Note: the PDK is modified. The flow below ran on IHP SG13G2 with a modified .lib file, in which the cells' delays, pin capacitances and power were randomly rescaled. The results are therefore not those of the original IHP SG13G2. The other PDK files (.lef, .gds, wire RC) are unchanged.

<file path="src/rtl/lyr2_pkg.sv">
// Shared definitions for the lyr2 backward-pass block: Q8.8 constants,
// FSM state encoding, operand slot indices and a saturating add/sub helper.
package lyr2_pkg;

    localparam int WIDTH = 16;
    localparam int FRAC  = 8;

    localparam logic [WIDTH-1:0] ONE  = 16'h0100;
    localparam logic [WIDTH-1:0] QMAX = 16'h7FFF;
    localparam logic [WIDTH-1:0] QMIN = 16'h8000;

    // Slot index of each captured operand in the operand register bank
    localparam int NOPS   = 8;
    localparam int OP_D1  = 0;
    localparam int OP_D2  = 1;
    localparam int OP_W1  = 2;
    localparam int OP_W2  = 3;
    localparam int OP_B   = 4;
    localparam int OP_A   = 5;
    localparam int OP_ERR = 6;
    localparam int OP_LR  = 7;

    typedef enum logic [3:0] {
        IDLE,
        M0,
        M1,
        M2,
        M3,
        M4,
        M5,
        M6,
        DONE
    } state_t;

    // Signed add (sub=0) or subtract (sub=1) with one guard bit, clamped to the Q8.8 range
    function automatic logic [WIDTH-1:0] sat_addsub(input logic [WIDTH-1:0] x,
                                                    input logic [WIDTH-1:0] y,
                                                    input logic             sub);
        logic signed [WIDTH:0] sum;
        if (sub) begin
            sum = $signed({x[WIDTH-1], x}) - $signed({y[WIDTH-1], y});
        end else begin
            sum = $signed({x[WIDTH-1], x}) + $signed({y[WIDTH-1], y});
        end
        if (sum[WIDTH] != sum[WIDTH-1]) begin
            return sum[WIDTH] ? QMIN : QMAX;
        end
        return sum[WIDTH-1:0];
    endfunction

endpackage

</file>
<file path="src/rtl/qmul_sat.sv">
// Combinational signed Q8.8 multiplier: full-width product, arithmetic shift
// by FRAC (rounds toward minus infinity), then clamp to the representable range.
module qmul_sat #(
    parameter int WIDTH = 16,
    parameter int FRAC  = 8
) (
    input  logic [WIDTH-1:0] x,
    input  logic [WIDTH-1:0] y,
    output logic [WIDTH-1:0] p
);
    import lyr2_pkg::*;

    localparam logic signed [2*WIDTH-1:0] PMAX = {{(WIDTH+1){1'b0}}, {(WIDTH-1){1'b1}}};
    localparam logic signed [2*WIDTH-1:0] PMIN = {{(WIDTH+1){1'b1}}, {(WIDTH-1){1'b0}}};

    logic signed [2*WIDTH-1:0] x_ext;
    logic signed [2*WIDTH-1:0] y_ext;
    logic signed [2*WIDTH-1:0] prod;
    logic signed [2*WIDTH-1:0] shifted;

    assign x_ext   = {{WIDTH{x[WIDTH-1]}}, x};
    assign y_ext   = {{WIDTH{y[WIDTH-1]}}, y};
    assign prod    = x_ext * y_ext;
    assign shifted = prod >>> FRAC;

    // Clamp the rescaled product into the signed output word
    always_comb begin
        p = shifted[WIDTH-1:0];
        if (shifted > PMAX) begin
            p = QMAX;
        end else if (shifted < PMIN) begin
            p = QMIN;
        end
    end

endmodule

</file>
<file path="src/rtl/lyr2_bwd.sv">
// Backward pass of one two-input sigmoid neuron. Seven products are computed
// one per cycle on a single shared multiplier, sequenced by an FSM that sits
// between an input and an output valid/ready handshake.
module lyr2_bwd #(
    parameter int WIDTH = 16,
    parameter int FRAC  = 8
) (
    input  logic             clk,
    input  logic             rst_n,
    input  logic             in_valid,
    output logic             in_ready,
    input  logic [WIDTH-1:0] d1,
    input  logic [WIDTH-1:0] d2,
    input  logic [WIDTH-1:0] w1,
    input  logic [WIDTH-1:0] w2,
    input  logic [WIDTH-1:0] b,
    input  logic [WIDTH-1:0] a,
    input  logic [WIDTH-1:0] err,
    input  logic [WIDTH-1:0] lr,
    output logic             out_valid,
    input  logic             out_ready,
    output logic [WIDTH-1:0] w1_new,
    output logic [WIDTH-1:0] w2_new,
    output logic [WIDTH-1:0] b_new,
    output logic [WIDTH-1:0] g1,
    output logic [WIDTH-1:0] g2
);
    import lyr2_pkg::*;

    state_t state_reg;
    state_t state_next;
    logic   accept;

    logic [WIDTH-1:0] op_in  [NOPS];
    logic [WIDTH-1:0] op_reg [NOPS];

    logic [WIDTH-1:0] s_reg;
    logic [WIDTH-1:0] delta_reg;
    logic [WIDTH-1:0] ld_reg;
    logic [WIDTH-1:0] w1n_reg;
    logic [WIDTH-1:0] w2n_reg;
    logic [WIDTH-1:0] bn_reg;
    logic [WIDTH-1:0] g1_reg;
    logic [WIDTH-1:0] g2_reg;

    logic [WIDTH-1:0] one_minus_a;
    logic [WIDTH-1:0] mul_x;
    logic [WIDTH-1:0] mul_y;
    logic [WIDTH-1:0] mul_p;

    assign op_in[OP_D1]  = d1;
    assign op_in[OP_D2]  = d2;
    assign op_in[OP_W1]  = w1;
    assign op_in[OP_W2]  = w2;
    assign op_in[OP_B]   = b;
    assign op_in[OP_A]   = a;
    assign op_in[OP_ERR] = err;
    assign op_in[OP_LR]  = lr;

    // One capture register per operand, loaded only on the input handshake
    generate
        for (genvar gi = 0; gi < NOPS; gi++) begin : g_cap
            always_ff @(posedge clk or negedge rst_n) begin
                if (!rst_n) begin
                    op_reg[gi] <= '0;
                end else if (accept) begin
                    op_reg[gi] <= op_in[gi];
                end
            end
        end
    endgenerate

    // State register
    always_ff @(posedge clk or negedge rst_n) begin
        if (!rst_n) begin
            state_reg <= IDLE;
        end else begin
            state_reg <= state_next;
        end
    end

    // Next-state and handshake outputs; both handshakes depend only on the state register
    always_comb begin
        state_next = state_reg;
        in_ready   = 1'b0;
        out_valid  = 1'b0;
        accept     = 1'b0;
        case (state_reg)
            IDLE: begin
                in_ready = 1'b1;
                if (in_valid) begin
                    accept     = 1'b1;
                    state_next = M0;
                end
            end
            M0:   state_next = M1;
            M1:   state_next = M2;
            M2:   state_next = M3;
            M3:   state_next = M4;
            M4:   state_next = M5;
            M5:   state_next = M6;
            M6:   state_next = DONE;
            DONE: begin
                out_valid = 1'b1;
                if (out_ready) begin
                    state_next = IDLE;
                end
            end
            default: state_next = IDLE;
        endcase
    end

    assign one_minus_a = sat_addsub(ONE, op_reg[OP_A], 1'b1);

    // Steer the shared multiplier's operands according to the current step
    always_comb begin
        mul_x = '0;
        mul_y = '0;
        case (state_reg)
            M0: begin mul_x = op_reg[OP_A];   mul_y = one_minus_a;    end
            M1: begin mul_x = op_reg[OP_ERR]; mul_y = s_reg;          end
            M2: begin mul_x = op_reg[OP_LR];  mul_y = delta_reg;      end
            M3: begin mul_x = ld_reg;         mul_y = op_reg[OP_D1];  end
            M4: begin mul_x = ld_reg;         mul_y = op_reg[OP_D2];  end
            M5: begin mul_x = delta_reg;      mul_y = op_reg[OP_W1];  end
            M6: begin mul_x = delta_reg;      mul_y = op_reg[OP_W2];  end
            default: begin mul_x = '0;        mul_y = '0;             end
        endcase
    end

    qmul_sat #(
        .WIDTH (WIDTH),
        .FRAC  (FRAC)
    ) u_mul (
        .x (mul_x),
        .y (mul_y),
        .p (mul_p)
    );

    // Register each step's result; result registers hold their value otherwise
    always_ff @(posedge clk or negedge rst_n) begin
        if (!rst_n) begin
            s_reg     <= '0;
            delta_reg <= '0;
            ld_reg    <= '0;
            w1n_reg   <= '0;
            w2n_reg   <= '0;
            bn_reg    <= '0;
            g1_reg    <= '0;
            g2_reg    <= '0;
        end else begin
            case (state_reg)
                M0: s_reg     <= mul_p;
                M1: delta_reg <= mul_p;
                M2: ld_reg    <= mul_p;
                M3: w1n_reg   <= sat_addsub(op_reg[OP_W1], mul_p, 1'b1);
                M4: begin
                    w2n_reg <= sat_addsub(op_reg[OP_W2], mul_p, 1'b1);
                    bn_reg  <= sat_addsub(op_reg[OP_B], ld_reg, 1'b1);
                end
                M5: g1_reg    <= mul_p;
                M6: g2_reg    <= mul_p;
                default: ;
            endcase
        end
    end

    assign w1_new = w1n_reg;
    assign w2_new = w2n_reg;
    assign b_new  = bn_reg;
    assign g1     = g1_reg;
    assign g2     = g2_reg;

endmodule

</file>
<file path="config.mk">
export PLATFORM = ihp-sg13g2
export DESIGN_NAME = lyr2_bwd
export DESIGN_NICKNAME = d
export VERILOG_FILES = /design/src/rtl/lyr2_pkg.sv /design/src/rtl/qmul_sat.sv /design/src/rtl/lyr2_bwd.sv
export SDC_FILE = /design/constraint.sdc
export NUM_CORES = 1
export LEC_CHECK = 0
export ABC_CLOCK_PERIOD_IN_PS = 19100
export BUFFER_PORTS_ARGS = -buffer_cell sg13g2_buf_2
export CELL_PAD_IN_SITES_DETAIL_PLACEMENT = 0
export CELL_PAD_IN_SITES_GLOBAL_PLACEMENT = 2
export CORE_MARGIN = 24
export CORE_UTILIZATION = 43
export DETAILED_ROUTE_END_ITERATION = 12
export GPL_TIMING_DRIVEN = 0
export LIB_FILES = /design/modified/sg13g2_stdcell_typ_1p20V_25C.lib
export PLACE_DENSITY_LB_ADDON = 0.08
export SYNTH_ARGS = -nofsm -noshare
export SYNTH_HDL_FRONTEND = slang
export SYNTH_SLANG_ARGS = --single-unit
</file>
<file path="constraint.sdc">
create_clock -name clk -period 19.1 [get_ports clk]
set_clock_uncertainty 0.05 [all_clocks]
set_input_delay 1.91 -clock clk [delete_from_list [all_inputs] [get_ports clk]]
set_output_delay 1.91 -clock clk [all_outputs]
set_load 0.02 [all_outputs]
</file>
<file path="ihp-sg13g2_excerpts/config.mk">
# Some lines of ihp-sg13g2/config.mk
# The design's config.mk overrides what is set with ?=.
export DONT_USE_CELLS += \
sg13g2_lgcp_1 \
sg13g2_sighold \
sg13g2_slgcp_1 \
sg13g2_dfrbp_2
export CORE_MARGIN ?= 17.5
export PLACE_DENSITY ?= 0.65
export MIN_ROUTING_LAYER    ?= Metal2
export MAX_ROUTING_LAYER    ?= Metal5
</file>
<file path="ihp-sg13g2_excerpts/tech.lef">
# Some lines of ihp-sg13g2/lef/sg13g2_tech.lef
LAYER Metal2
  TYPE ROUTING ;
  DIRECTION VERTICAL ;
  PITCH 0.48 ;
  WIDTH 0.20 ;
END Metal2
LAYER Metal3
  TYPE ROUTING ;
  DIRECTION HORIZONTAL ;
  PITCH 0.42 ;
  WIDTH 0.20 ;
END Metal3
LAYER Metal4
  TYPE ROUTING ;
  DIRECTION VERTICAL ;
  PITCH 0.48 ;
  WIDTH 0.20 ;
END Metal4
LAYER Metal5
  TYPE ROUTING ;
  DIRECTION HORIZONTAL ;
  PITCH 0.42 ;
  WIDTH 0.20 ;
END Metal5
# Some lines of ihp-sg13g2/lef/sg13g2_stdcell.lef
SITE CoreSite
  CLASS CORE ;
  SIZE 0.48 BY 3.78 ;
END CoreSite
</file>
<file path="ihp-sg13g2_excerpts/setRC.tcl">
# Some lines of ihp-sg13g2/setRC.tcl
# kohm/um and pF/um, for estimates until the routed wires are extracted.
set_layer_rc -layer Metal2 -resistance 2.53519E-03 -capacitance 1.69121E-04
set_layer_rc -layer Metal3 -resistance 1.54329E-03 -capacitance 1.82832E-04
set_layer_rc -layer Metal4 -resistance 6.31424E-04 -capacitance 1.66454E-04
set_layer_rc -layer Metal5 -resistance 6.84051E-04 -capacitance 8.57431E-05
set_wire_rc -signal -resistance 2.07259E-03 -capacitance 1.73072E-04
set_wire_rc -clock -resistance 2.48603E-03 -capacitance 1.44812E-04
</file>
<file path="ihp-sg13g2_excerpts/modified/cells.lib">
/* Modified .lib (not the original IHP SG13G2 values) */
/* An excerpt, not the whole library; the values are the modified ones that the flow read. It holds,
   for a selection of cell families, the type with the most instances after synthesis (run 1). It
   also covers part of the worst setup path after synthesis (run 1). Some of that path's arcs have
   their delay table, with only the index points near the path's slews and loads. Of an arc's
   conditions, only those that set its delay on the path are kept. Further tables are examples, with
   their first few index points only. Other cells, attributes and tables are omitted. */
/* /design/modified/sg13g2_stdcell_typ_1p20V_25C.lib (modified) */
library (sg13g2_stdcell_typ_1p20V_25C) {
  delay_model : table_lookup;
  capacitive_load_unit (1,pf);
  leakage_power_unit : "1pW";
  time_unit : "1ns";
  voltage_unit : "1V";
  nom_voltage : 1.2;
  power_lut_template (POWER_7x7ds1) {
    variable_1 : input_transition_time;
    variable_2 : total_output_net_capacitance;
  }
  lu_table_template (TIMING_DELAY_7x7ds1) {
    variable_1 : input_net_transition;
    variable_2 : total_output_net_capacitance;
  }
  power_lut_template (passive_POWER_7x1ds1) {
    variable_1 : input_transition_time;
  }
  cell (sg13g2_a21o_1) {
    area : 12.7008;
    pin (X) {
      direction : "output";
      function : "((A1*A2)+B1)";
      max_capacitance : 0.3;
      timing () {
        related_pin : "B1";
        timing_sense : positive_unate;
        timing_type : combinational;
        when : "(A1 * !A2)";
        cell_fall (TIMING_DELAY_7x7ds1) {
          index_1 ("0.0186, 0.0966, 0.174");
          index_2 ("0.001, 0.0234, 0.039");
          values ( \
            "0.0856332, 0.147015, 0.181166", \
            "0.116422, 0.178158, 0.212611", \
            "0.13885, 0.202029, 0.236665" \
          );
        }
      }
    }
    pin (A1) {
      direction : "input";
      capacitance : 0.00277193;
    }
    pin (A2) {
      direction : "input";
      capacitance : 0.00286349;
    }
    pin (B1) {
      direction : "input";
      capacitance : 0.00268426;
    }
  }
  cell (sg13g2_a21oi_1) {
    area : 9.072;
    cell_leakage_power : 239.257;
    pin (Y) {
      direction : "output";
      function : "!((A1*A2)+B1)";
      max_capacitance : 0.3;
    }
    pin (A1) {
      direction : "input";
      capacitance : 0.0030742;
    }
    pin (A2) {
      direction : "input";
      capacitance : 0.00311048;
    }
    pin (B1) {
      direction : "input";
      capacitance : 0.00293586;
    }
  }
  cell (sg13g2_and2_1) {
    area : 9.072;
    cell_leakage_power : 214.672;
    pin (X) {
      direction : "output";
      function : "(A*B)";
      max_capacitance : 0.3;
    }
    pin (A) {
      direction : "input";
      capacitance : 0.00231373;
    }
    pin (B) {
      direction : "input";
      capacitance : 0.00230787;
    }
  }
  cell (sg13g2_and3_2) {
    area : 12.7008;
    pin (X) {
      direction : "output";
      function : "(A*B*C)";
      max_capacitance : 0.6;
      timing () {
        related_pin : "C";
        timing_sense : positive_unate;
        timing_type : combinational;
        cell_fall (TIMING_DELAY_7x7ds1) {
          index_1 ("0.0186, 0.0966");
          index_2 ("0.001, 0.0468, 0.078");
          values ( \
            "0.0991822, 0.180288, 0.223762", \
            "0.148665, 0.230662, 0.274231" \
          );
        }
      }
    }
    pin (A) {
      direction : "input";
      capacitance : 0.00232456;
    }
    pin (B) {
      direction : "input";
      capacitance : 0.0022968;
    }
    pin (C) {
      direction : "input";
      capacitance : 0.00230033;
    }
  }
  cell (sg13g2_buf_1) {
    area : 7.2576;
    cell_leakage_power : 155.547;
    pin (X) {
      direction : "output";
      function : "A";
      max_capacitance : 0.3;
    }
    pin (A) {
      direction : "input";
      capacitance : 0.00196915;
    }
  }
  cell (sg13g2_buf_8) {
    area : 23.5872;
    pin (X) {
      direction : "output";
      function : "A";
      max_capacitance : 2.4;
      timing () {
        related_pin : "A";
        timing_sense : positive_unate;
        timing_type : combinational;
        cell_rise (TIMING_DELAY_7x7ds1) {
          index_1 ("0.0186, 0.0966, 0.174, 0.3294");
          index_2 ("0.001, 0.1872");
          values ( \
            "0.0653684, 0.150592", \
            "0.109604, 0.196203", \
            "0.138383, 0.22728", \
            "0.179997, 0.274116" \
          );
        }
      }
    }
    pin (A) {
      direction : "input";
      capacitance : 0.00745223;
    }
  }
  cell (sg13g2_dfrbpq_1) {
    area : 48.9888;
    cell_leakage_power : 673.881;
    pin (Q) {
      direction : "output";
      function : "IQ";
      max_capacitance : 0.3;
      timing () {
        related_pin : "CLK";
        timing_sense : non_unate;
        timing_type : rising_edge;
        cell_fall (TIMING_DELAY_7x7ds1) {
          index_1 ("0.0186, 0.0966, 0.174");
          index_2 ("0.001, 0.0234, 0.039");
          values ( \
            "0.109542, 0.148474, 0.173049", \
            "0.136245, 0.175266, 0.199938", \
            "0.154196, 0.193196, 0.217841" \
          );
        }
      }
    }
    pin (CLK) {
      direction : "input";
      capacitance : 0.00312974;
      internal_power () {
        rise_power (passive_POWER_7x1ds1) {
          index_1 ("0.0186, 0.0966");
          values ( \
            "0.0100526, 0.00970106" \
          );
        }
      }
    }
    pin (D) {
      direction : "input";
      capacitance : 0.00160417;
    }
    pin (RESET_B) {
      direction : "input";
      capacitance : 0.00574793;
    }
    ff (IQ,IQN) {
      clear : "RESET_B'";
      clocked_on : "CLK";
      next_state : "D";
    }
  }
  cell (sg13g2_inv_1) {
    area : 5.4432;
    cell_leakage_power : 134.197;
    pin (Y) {
      direction : "output";
      function : "!(A)";
      max_capacitance : 0.3;
      timing () {
        related_pin : "A";
        timing_sense : negative_unate;
        timing_type : combinational;
        cell_rise (TIMING_DELAY_7x7ds1) {
          index_1 ("0.0186, 0.0966");
          index_2 ("0.001, 0.0234, 0.039");
          values ( \
            "0.0238551, 0.0984804, 0.148639", \
            "0.0462067, 0.14776, 0.199917" \
          );
        }
      }
    }
    pin (A) {
      direction : "input";
      capacitance : 0.00237998;
    }
  }
  cell (sg13g2_mux2_1) {
    area : 18.144;
    cell_leakage_power : 305.46;
    pin (X) {
      direction : "output";
      function : "(!S*A0)+(S*A1)";
      max_capacitance : 0.3;
      timing () {
        related_pin : "A0";
        timing_sense : positive_unate;
        timing_type : combinational;
        cell_rise (TIMING_DELAY_7x7ds1) {
          index_1 ("0.0186, 0.0966, 0.174");
          index_2 ("0.001, 0.0234");
          values ( \
            "0.0583219, 0.110455", \
            "0.0845385, 0.136917", \
            "0.102379, 0.155416" \
          );
        }
      }
    }
    pin (A0) {
      direction : "input";
      capacitance : 0.00316983;
    }
    pin (A1) {
      direction : "input";
      capacitance : 0.00328846;
    }
    pin (S) {
      direction : "input";
      capacitance : 0.00575735;
    }
  }
  cell (sg13g2_nand2_1) {
    area : 7.2576;
    cell_leakage_power : 124.306;
    pin (Y) {
      direction : "output";
      function : "!(A*B)";
      max_capacitance : 0.3;
    }
    pin (A) {
      direction : "input";
      capacitance : 0.00343426;
    }
    pin (B) {
      direction : "input";
      capacitance : 0.00354396;
    }
  }
  cell (sg13g2_nand4_1) {
    area : 10.8864;
    pin (Y) {
      direction : "output";
      function : "!(A*B*C*D)";
      max_capacitance : 0.3;
      timing () {
        related_pin : "C";
        timing_sense : negative_unate;
        timing_type : combinational;
        cell_fall (TIMING_DELAY_7x7ds1) {
          index_1 ("0.0186, 0.0966");
          index_2 ("0.001, 0.0234");
          values ( \
            "0.0894844, 0.290539", \
            "0.118469, 0.324425" \
          );
        }
      }
    }
    pin (A) {
      direction : "input";
      capacitance : 0.00341653;
    }
    pin (B) {
      direction : "input";
      capacitance : 0.0035823;
    }
    pin (C) {
      direction : "input";
      capacitance : 0.00360459;
    }
    pin (D) {
      direction : "input";
      capacitance : 0.00356921;
    }
  }
  cell (sg13g2_nor2_1) {
    area : 7.2576;
    cell_leakage_power : 98.679;
    pin (Y) {
      direction : "output";
      function : "!(A+B)";
      max_capacitance : 0.3;
      timing () {
        related_pin : "A";
        timing_sense : negative_unate;
        timing_type : combinational;
        cell_rise (TIMING_DELAY_7x7ds1) {
          index_1 ("0.0186, 0.0966, 0.174");
          index_2 ("0.001, 0.0234, 0.039");
          values ( \
            "0.0314609, 0.129688, 0.197022", \
            "0.049208, 0.15303, 0.220591", \
            "0.058851, 0.173397, 0.241819" \
          );
        }
      }
    }
    pin (A) {
      direction : "input";
      capacitance : 0.00288865;
    }
    pin (B) {
      direction : "input";
      capacitance : 0.00277311;
    }
  }
  cell (sg13g2_o21ai_1) {
    area : 9.072;
    cell_leakage_power : 217.821;
    pin (Y) {
      direction : "output";
      function : "!((A1+A2)*B1)";
      max_capacitance : 0.3;
      timing () {
        related_pin : "A1";
        timing_sense : negative_unate;
        timing_type : combinational;
        cell_rise (TIMING_DELAY_7x7ds1) {
          index_1 ("0.0186, 0.0966");
          index_2 ("0.001, 0.0234");
          values ( \
            "0.070852, 0.237045", \
            "0.101069, 0.271394" \
          );
        }
      }
      internal_power () {
        related_pin : "B1";
        rise_power (POWER_7x7ds1) {
          index_1 ("0.0186, 0.0966");
          index_2 ("0.001, 0.0234, 0.039");
          values ( \
            "0.00122556, 0.00159721, 0.00159169", \
            "0.00111457, 0.0014264, 0.00145461" \
          );
        }
      }
    }
    pin (A1) {
      direction : "input";
      capacitance : 0.00323669;
    }
    pin (A2) {
      direction : "input";
      capacitance : 0.00320698;
    }
    pin (B1) {
      direction : "input";
      capacitance : 0.00308124;
    }
  }
  cell (sg13g2_or2_1) {
    area : 9.072;
    cell_leakage_power : 201.066;
    pin (X) {
      direction : "output";
      function : "(A+B)";
      max_capacitance : 0.3;
    }
    pin (A) {
      direction : "input";
      capacitance : 0.00239469;
    }
    pin (B) {
      direction : "input";
      capacitance : 0.00222821;
    }
  }
  cell (sg13g2_or4_1) {
    area : 14.5152;
    pin (X) {
      direction : "output";
      function : "(A+B+C+D)";
      max_capacitance : 0.3;
      timing () {
        related_pin : "A";
        timing_sense : positive_unate;
        timing_type : combinational;
        cell_fall (TIMING_DELAY_7x7ds1) {
          index_1 ("0.0186, 0.0966");
          index_2 ("0.001, 0.0234, 0.039");
          values ( \
            "0.160239, 0.235031, 0.270345", \
            "0.182759, 0.257532, 0.293465" \
          );
        }
      }
    }
    pin (A) {
      direction : "input";
      capacitance : 0.00251021;
    }
    pin (B) {
      direction : "input";
      capacitance : 0.00242224;
    }
    pin (C) {
      direction : "input";
      capacitance : 0.00239046;
    }
    pin (D) {
      direction : "input";
      capacitance : 0.00231082;
    }
  }
  cell (sg13g2_xnor2_1) {
    area : 14.5152;
    cell_leakage_power : 296.046;
    pin (Y) {
      direction : "output";
      function : "!(A^B)";
      max_capacitance : 0.3;
      timing () {
        related_pin : "A";
        timing_sense : non_unate;
        timing_type : combinational;
        cell_rise (TIMING_DELAY_7x7ds1) {
          index_1 ("0.0186, 0.0966");
          index_2 ("0.001, 0.0234");
          values ( \
            "0.0679951, 0.233019", \
            "0.102422, 0.273229" \
          );
        }
      }
      internal_power () {
        related_pin : "B";
        rise_power (POWER_7x7ds1) {
          index_1 ("0.0186, 0.0966");
          index_2 ("0.001, 0.0234");
          values ( \
            "0.00485234, 0.00483218", \
            "0.00464666, 0.00474282" \
          );
        }
      }
    }
    pin (A) {
      direction : "input";
      capacitance : 0.00528448;
    }
    pin (B) {
      direction : "input";
      capacitance : 0.00478301;
    }
  }
}
</file>
(results with the modified .lib)
[Cells and area after synthesis (run 1), for the excerpt's cell types]
Instances and area
  nand2_1: count 474, total area 3440.1 um^2
  o21ai_1: count 462, total area 4191.3 um^2
  xnor2_1: count 371, total area 5385.1 um^2
  nor2_1: count 352, total area 2554.7 um^2
  a21oi_1: count 321, total area 2912.1 um^2
  buf_1: count 313, total area 2271.6 um^2
  dfrbpq_1: count 260, total area 12737.1 um^2
  mux2_1: count 216, total area 3919.1 um^2
  a21o_1: count 172, total area 2184.5 um^2
  inv_1: count 108, total area 587.9 um^2
  buf_8: count 87, total area 2052.1 um^2
  and2_1: count 73, total area 662.3 um^2
  nand4_1: count 67, total area 729.4 um^2
  or2_1: count 56, total area 508.0 um^2
  or4_1: count 19, total area 275.8 um^2
  and3_2: count 4, total area 50.8 um^2
  types not in the excerpt (27): count 1273, total area 14754.0 um^2
  all cells: count 4628, total area 59215.9 um^2

[Slew, load and delay along the worst setup path after synthesis (run 1)]
Ideal clock, no wire load.
Launch
  path type: flip-flop to flip-flop
  launch clock arrival: 0.0000 ns
Arcs
  dfrbpq_1: pins CLK to Q, transitions rise to fall, input slew 0.0000 ns, load 0.0146 pF, cell delay 0.1268 ns
  buf_16: pins A to X, transitions fall to fall, input slew 0.0379 ns, load 0.0254 pF, cell delay 0.0897 ns
  or4_1: pins A to X, transitions fall to fall, input slew 0.0251 ns, load 0.0073 pF, cell delay 0.1832 ns
  buf_8: pins A to X, transitions fall to fall, input slew 0.0481 ns, load 0.0244 pF, cell delay 0.0999 ns
  o21ai_1: pins A1 to Y, transitions fall to rise, input slew 0.0300 ns, load 0.0076 pF, cell delay 0.1243 ns
  buf_8: pins A to X, transitions rise to rise, input slew 0.1181 ns, load 0.0284 pF, cell delay 0.1304 ns
  nand4_1: pins C to Y, transitions rise to fall, input slew 0.0375 ns, load 0.0031 pF, cell delay 0.1153 ns
  buf_4: pins A to X, transitions fall to fall, input slew 0.0857 ns, load 0.0164 pF, cell delay 0.1234 ns
  buf_8: pins A to X, transitions fall to fall, input slew 0.0348 ns, load 0.0355 pF, cell delay 0.0971 ns
  buf_8: pins A to X, transitions fall to fall, input slew 0.0342 ns, load 0.0420 pF, cell delay 0.0994 ns
  buf_16: pins A to X, transitions fall to fall, input slew 0.0370 ns, load 0.0391 pF, cell delay 0.0920 ns
  nand4_1: pins A to Y, transitions fall to rise, input slew 0.0279 ns, load 0.0032 pF, cell delay 0.0414 ns
  [... 33 more ...]
  a21oi_2: pins A2 to Y, transitions fall to rise, input slew 0.1029 ns, load 0.0034 pF, cell delay 0.0828 ns
  o21ai_1: pins A2 to Y, transitions rise to fall, input slew 0.0464 ns, load 0.0028 pF, cell delay 0.0590 ns
  a21o_1: pins A2 to X, transitions fall to fall, input slew 0.0422 ns, load 0.0061 pF, cell delay 0.1184 ns
  a221oi_1: pins A2 to Y, transitions fall to rise, input slew 0.0348 ns, load 0.0090 pF, cell delay 0.1869 ns
  o21ai_1: pins A1 to Y, transitions rise to fall, input slew 0.1727 ns, load 0.0091 pF, cell delay 0.1395 ns
  a21oi_2: pins A2 to Y, transitions fall to rise, input slew 0.0934 ns, load 0.0034 pF, cell delay 0.0805 ns
  o21ai_1: pins A2 to Y, transitions rise to fall, input slew 0.0442 ns, load 0.0022 pF, cell delay 0.0556 ns
  and3_2: pins C to X, transitions fall to fall, input slew 0.0391 ns, load 0.0073 pF, cell delay 0.1234 ns
  buf_8: pins A to X, transitions fall to fall, input slew 0.0354 ns, load 0.0278 pF, cell delay 0.0942 ns
  buf_16: pins A to X, transitions fall to fall, input slew 0.0310 ns, load 0.0264 pF, cell delay 0.0860 ns
  a21o_1: pins B1 to X, transitions fall to fall, input slew 0.0250 ns, load 0.0030 pF, cell delay 0.0935 ns
  a22oi_1: pins B1 to Y, transitions fall to rise, input slew 0.0265 ns, load 0.0016 pF, cell delay 0.0604 ns
At the end point
  arrival: 6.7538 ns
  data required time: 18.9602 ns
  slack: 12.2065 ns

(results with the modified .lib)
==> qor.yml, run 1 <==
worst_setup_path:
  endpoint_kind: "flip-flop"
  required_ns: 19.27
  crit_slowest_cell: "and4_1"
  start_kind: "flip-flop"
  worst_path_most_repeated_cell: "buf_1"
  cp_max_fo: 8
  crit_path_max_incr_delay_ns: 0.47
  path_class: "flip-flop to flip-flop"
  crit_arrival_ns: 12.51
global_route:
  antenna_found_initial: 1
  grt_pass1_vias: 34900
  grt_pass1_wl_um: 286000
  grt_start_max_net_pins: 9
  overflow: 0
  grtUsageTotal_pct: 14.7
routing:
  num_vias: 36600
  ant_nets: 0
  wl_per_cell_um: 39.9
  vias_per_cell: 7.08
  drt_iter0_drc: 3226
  drtPass1Iterations: 5
  drcViolationCount: 0
  routed_wirelength_um: 206000
clock_network:
  cts_tree: "done"
  postCtsSetupRepairBufs: 0
  cts_root_buf: "buf_16"
  h-tree-depth: 3
  cts_buffer_depth: 3
  hold_buffers: 0
  cts_inserted_buffers: 42
  cts-resized-gates: 0
  path_clk_slew_ns: 0.03
  cts_num_sinks: 260
  clock_latency_ns: 0.32
logic_synthesis:
  yosysUniqueCellTypes: 43
  ys.flop_type: "dfrbpq_1"
  synthesis.nets: 4760
  ys_ff_latch: 260
  synthesis.instances: 4628
  ys_warn_count: 1
  synthTopCellsByArea: "dfrbpq_1 (22%), xnor2_1 (9.1%), o21ai_1 (7.1%)"
  yosysSeqAreaShare_pct: 21.5
  syn_avg_cell_area_sq_um: 12.8
  yosysTopAreaCellShare_pct: 21.5
  syn-cell-area_sq_mm: 0.0592
  yosysTopAreaCell: "dfrbpq_1"
layout:
  final_cell_mix: "buf_1 (594), nand2_1 (474), o21ai_1 (462)"
  area_growth_pct: 10.5
  drive_gt1_share_pct: 12.0
  num-fill-cells: 8470
  largest_reg_flops: 128
  fin_util_pct: 48.1
  fin_area_sq_mm: 0.0655
  antennaDiodeCount: 0
  layout_commonest_cell: "buf_1"
  nets: 5298
die:
  die_y_um: 419
  rows: 97
  taps: 0
  die_w_um: 419
  core_area_sq_mm: 0.136
  ios: 214
  die_area_sq_mm: 0.176
  start_util_pct: 43.5
run_status:
  status: "finished clean"
placement:
  placed_area_sq_mm: 0.0632
  hpwl_um: 174000
  numPortBuffers: 213
  gp_congestion: 0.593
sta:
  max_freq_ghz: 0.0811
  tightest_slew_ns: 0.588
  setup-tns-final_ns: 0
  slew_violations: 0
  period_needed_ns: 12.33
  period_share_pct: 64.6
  grt_setup_unrepaired: "false"
  setup_viol: 0
  drv_fanout: 0
  max_slew_margin_pct: 76.5
  hold_viol: 0
  whs_ns: 0.176
worst_hold_path:
  hp-class: "flip-flop to flip-flop"
flow_run:
  max_cap_viol_count: 0
[synth_stat cells, types with 2 or more instances]
master,count
nand2_1,474
o21ai_1,462
xnor2_1,371
nor2_1,352
a21oi_1,321
buf_1,313
dfrbpq_1,260
mux2_1,216
nand3_1,214
a21o_1,172
xor2_1,134
a221oi_1,128
buf_2,120
a22oi_1,114
inv_1,108
buf_4,102
nand2b_1,97
nor3_1,90
buf_8,87
and2_1,73
nand4_1,67
or2_1,56
nor2b_1,53
and3_1,47
or3_1,39
nand3b_1,38
nor4_1,32
or4_1,19
and4_1,16
a21oi_2,11
inv_2,9
buf_16,6
nand2_2,5
and3_2,4
nor2_2,3
nor3_2,3
nor4_2,3
and2_2,2
mux4_1,2
or3_2,2
[worst max-delay path, delay by kind of cell, from the launching register on]
| kind | cells | cell delay, ns |
|---|---|---|
| buffers and inverters | 35 | 6.34 |
| AO/OA/AOI/OAI | 17 | 2.30 |
| AND/OR/NAND/NOR | 11 | 1.77 |
| XOR/XNOR | 7 | 1.62 |
| flip-flops | 1 | 0.13 |
[routing by layer]
layer   up-vias  wire length (um)  GRT usage [%]
Metal5        -              1830          0.198
Metal4      188             24800           2.98
Metal3     2062             84600           21.9
Metal2    17200             95100           35.1
Metal1    17100                 -              -
[final cells by class]
type,instances,area [sq um],share of cell area (%)
timing repair buffer,494,3970,6.07
sequential,260,12700,19.5
clock buffer,50,2270,3.46
multi-input combinational,3622,38700,59.0
buffer,629,7180,11.0
inverter,117,653,0.998
[path summary, 6_finish.rpt]
kind	start	slack (ns)	cells past startpoint	to
setup / recovery	op_reg[32]	6.77	70	w2_new[14]
hold / removal	g1[3]	0.18	1	g1[3]
setup reg to reg	op_reg[32]	6.77	70	w2_new[14]
hold reg to reg	g1[3]	0.18	1	g1[3]
max in group asynchronous	rst_n	15.64	6	g1[12]
min in group asynchronous	rst_n	2.24	3	state_reg[2]
[kinds of logic after synthesis]
kind of cell / synth area share, %
AOI/OAI and AO/OA: 21.2
buffers and inverters: 13.2
muxes: 6.78
DFF: 21.5
and+or+nand+nor: 24.9
xor gates and xnor gates: 12.4
[stage by stage]
stage | instances | worst slack (ns)
6_report | 5172 | 6.77
5_1_grt | 5172 | 6.03
4_1_cts | 5172 | 6.88
3_5_place_dp | 5122 | 6.94
3_3_place_gp | 4841 | 9.73
2_1_floorplan | 4628 | 12.21
Power of run 1 is left out: the tool's default activity adds up to more than one toggle a clock period on the data nets, which glitch-free logic cannot reach.
==> run 2, diff against run 1 <==
--- a/config.mk
+++ b/config.mk
@@ -5,12 +5,12 @@
 export SDC_FILE = /design/constraint.sdc
 export NUM_CORES = 1
 export LEC_CHECK = 0
-export ABC_CLOCK_PERIOD_IN_PS = 19100
+export ABC_CLOCK_PERIOD_IN_PS = 12480
 export BUFFER_PORTS_ARGS = -buffer_cell sg13g2_buf_2
 export CELL_PAD_IN_SITES_DETAIL_PLACEMENT = 0
 export CELL_PAD_IN_SITES_GLOBAL_PLACEMENT = 2
 export CORE_MARGIN = 24
-export CORE_UTILIZATION = 43
+export CORE_UTILIZATION = 40
 export DETAILED_ROUTE_END_ITERATION = 12
 export GPL_TIMING_DRIVEN = 0
 export LIB_FILES = /design/modified/sg13g2_stdcell_typ_1p20V_25C.lib
==> constraint.sdc (replaced) <==
create_clock -name clk -period 12.48 [get_ports clk]
set_clock_uncertainty 0.05 [all_clocks]
set_input_delay 1.248 -clock clk [delete_from_list [all_inputs] [get_ports clk]]
set_output_delay 1.248 -clock clk [all_outputs]
set_load 0.02 [all_outputs]
(results with the modified .lib)
==> run 2 against run 1 <==
  * Worst hold slack lost 0.0015 ns
  * Via count shrank 0.77%
  * Clock-buffer cell count is the same
  * Die area grew 6.6%
  * Register-to-register slack lost 5.9 ns
  * Worst setup slack lost 5.9 ns
  * Sequential share of layout area is essentially flat
  * Wire length grew 2.0%
  * Sequential cell count is the same
  * Cell area is essentially flat
==> qor.yml, run 2 (same netlist as run 1, synthesis figures left out) <==
routing:
  vias_per_cell: 7.02  # -0.78%
  num_vias: 36300  # -0.77%
  drt_iter0_drc: 3125  # -3.1%
  drcViolationCount: 0  # unchanged
  routed_wirelength_um: 211000  # +2.0%
  wl_per_cell_um: 40.7  # +2.0%
  drtPass1Iterations: 5  # unchanged
  ant_nets: 0  # unchanged
worst_setup_path:
  cp_max_fo: 8  # unchanged
  crit_path_max_incr_delay_ns: 0.45  # -0.02 ns
  path_class: "flip-flop to flip-flop"
  r2r_end: "w2_new[6]"
  crit_arrival_ns: 11.77  # -0.74 ns
  start_kind: "flip-flop"
  r2r_start: "op_reg[32]"
  rr_worst_depth: 70  # unchanged
  required_ns: 12.65  # -6.62 ns
  crit_slowest_cell: "xor2_1"
  critPathLaunch: "op_reg[32]"
  reg2reg_setup_slack_ns: 0.88  # -5.89 ns
  endpoint_kind: "flip-flop"
layout:
  antennaDiodeCount: 0  # unchanged
  layout_commonest_cell: "buf_1"
  final_cell_mix: "buf_1 (587), nand2_1 (474), o21ai_1 (462)"
  nets: 5299  # +0.019%
  drive_gt1_share_pct: 12.2  # +0.17 points
  largest_reg_flops: 128  # unchanged
  area_growth_pct: 10.6  # about the same
placement:
  numPortBuffers: 213  # unchanged
  pre_cts_slack_ns: 0.406  # -6.54 ns
  hpwl_um: 179000  # +2.5%
  gp_congestion: 0.591  # -0.32%
global_route:
  antenna_found_initial: 1  # unchanged
  grt_pass1_vias: 34800  # -0.43%
  grt_start_max_net_pins: 9  # unchanged
  grtUsageTotal_pct: 14.0  # -0.65 points
  grt_pass1_wl_um: 291000  # +1.6%
  overflow: 0  # unchanged
die:
  die_w_um: 433  # +3.3%
  rows: 101  # +4.1%
  die_y_um: 433  # +3.3%
  core_area_sq_mm: 0.147  # +7.9%
  taps: 0  # unchanged
  start_util_pct: 40.3  # -3.2 points
  ios: 214  # unchanged
  die_area_sq_mm: 0.187  # +6.6%
sta:
  tightest_slew_ns: 0.607  # +0.0188 ns
  finalWorstSetupSlack_ns: 0.881  # -5.89 ns
  grt_setup_unrepaired: "false"
  setup-tns-final_ns: 0  # unchanged
  max_freq_ghz: 0.0862  # +6.3%
  hold_viol: 0  # unchanged
  slew_violations: 0  # unchanged
  max_slew_margin_pct: 75.8  # -0.75 points
  period_needed_ns: 11.60  # -0.734 ns
  drv_fanout: 0  # unchanged
  setup_viol: 0  # unchanged
  period_share_pct: 92.9  # +28 points
clock_network:
  cts_inserted_buffers: 42  # unchanged
  cts_num_sinks: 260  # unchanged
  clock_latency_ns: 0.32  # about the same
  hold_buffers: 0  # unchanged
  cts_buffer_depth: 3  # unchanged
  path_clk_slew_ns: 0.03  # about the same
  cts_root_buf: "buf_16"
  cts_tree: "done"
  h-tree-depth: 3  # unchanged
worst_hold_path:
  hp-class: "flip-flop to flip-flop"
  holdPathEnd: "op_reg[123]"
  hp-start: "op_reg[123]"
  whs_path_depth: 1  # unchanged
flow_run:
  max_cap_viol_count: 0  # unchanged
run_status:
  status: "finished clean"
run 2: per-stage QoR:
step	hold WS, ns	cell area [sq um]	util [%]	cells
after floorplan	0.160	59200	-	4628
after global placement	0.168	61200	41.7	4841
after detailed placement	0.170	63200	43.0	5121
after CTS	0.176	65500	44.6	5171
after global routing	0.181	65500	44.6	5173
final	0.175	65500	44.6	5173
run 2: area by class of cell:
class | count | area [sq um]
Multi-Input combinational cell | 3622 | 38700
Fill cell | 9387 | 81300
Clock buffer | 50 | 2270
Timing Repair Buffer | 495 | 3990
Sequential cell | 260 | 12700
Buffer | 629 | 7180
Inverter | 117 | 653
run 2: worst max-delay path: cells and delay by family, from the launching register on:
family | cells | cell delay, ns
xor gates and xnor gates | 7 | 1.84
and+or+nand+nor | 10 | 1.37
AOI/OAI and AO/OA | 18 | 2.05
DFF | 1 | 0.13
buffers and inverters | 35 | 6.01
run 2: repair_timing:
action | CTS | global route
hold endpoints to repair | 0 | 0
gates resized for setup | 0 | 8
setup buffers | 0 | 2
setup endpoints to repair | 0 | 32
run 2: worst max path at each step:
stage / endpoint / slack (ns) / cells after the start
3_5_place_dp: w1_new[12] / 0.41 / 67
4_1_cts: w1_new[12] / 0.29 / 67
3_3_place_gp: w1_new[14] / 3.29 / 54
5_1_grt: w2_new[6] / 0.02 / 70
2_1_floorplan: w2_new[14] / 5.59 / 56
6_report: w2_new[6] / 0.88 / 70
run 2: layer usage:
metal	track usage, %	vias up	share of wire, %	wire length, um
Metal5	0.0914	-	0.58	1230
Metal4	2.78	108	11	22700
Metal3	20.9	1804	41	86800
Metal2	33.7	17300	47	99800
Metal1	-	17100	-	-
Power of run 2 is left out for the same reason.
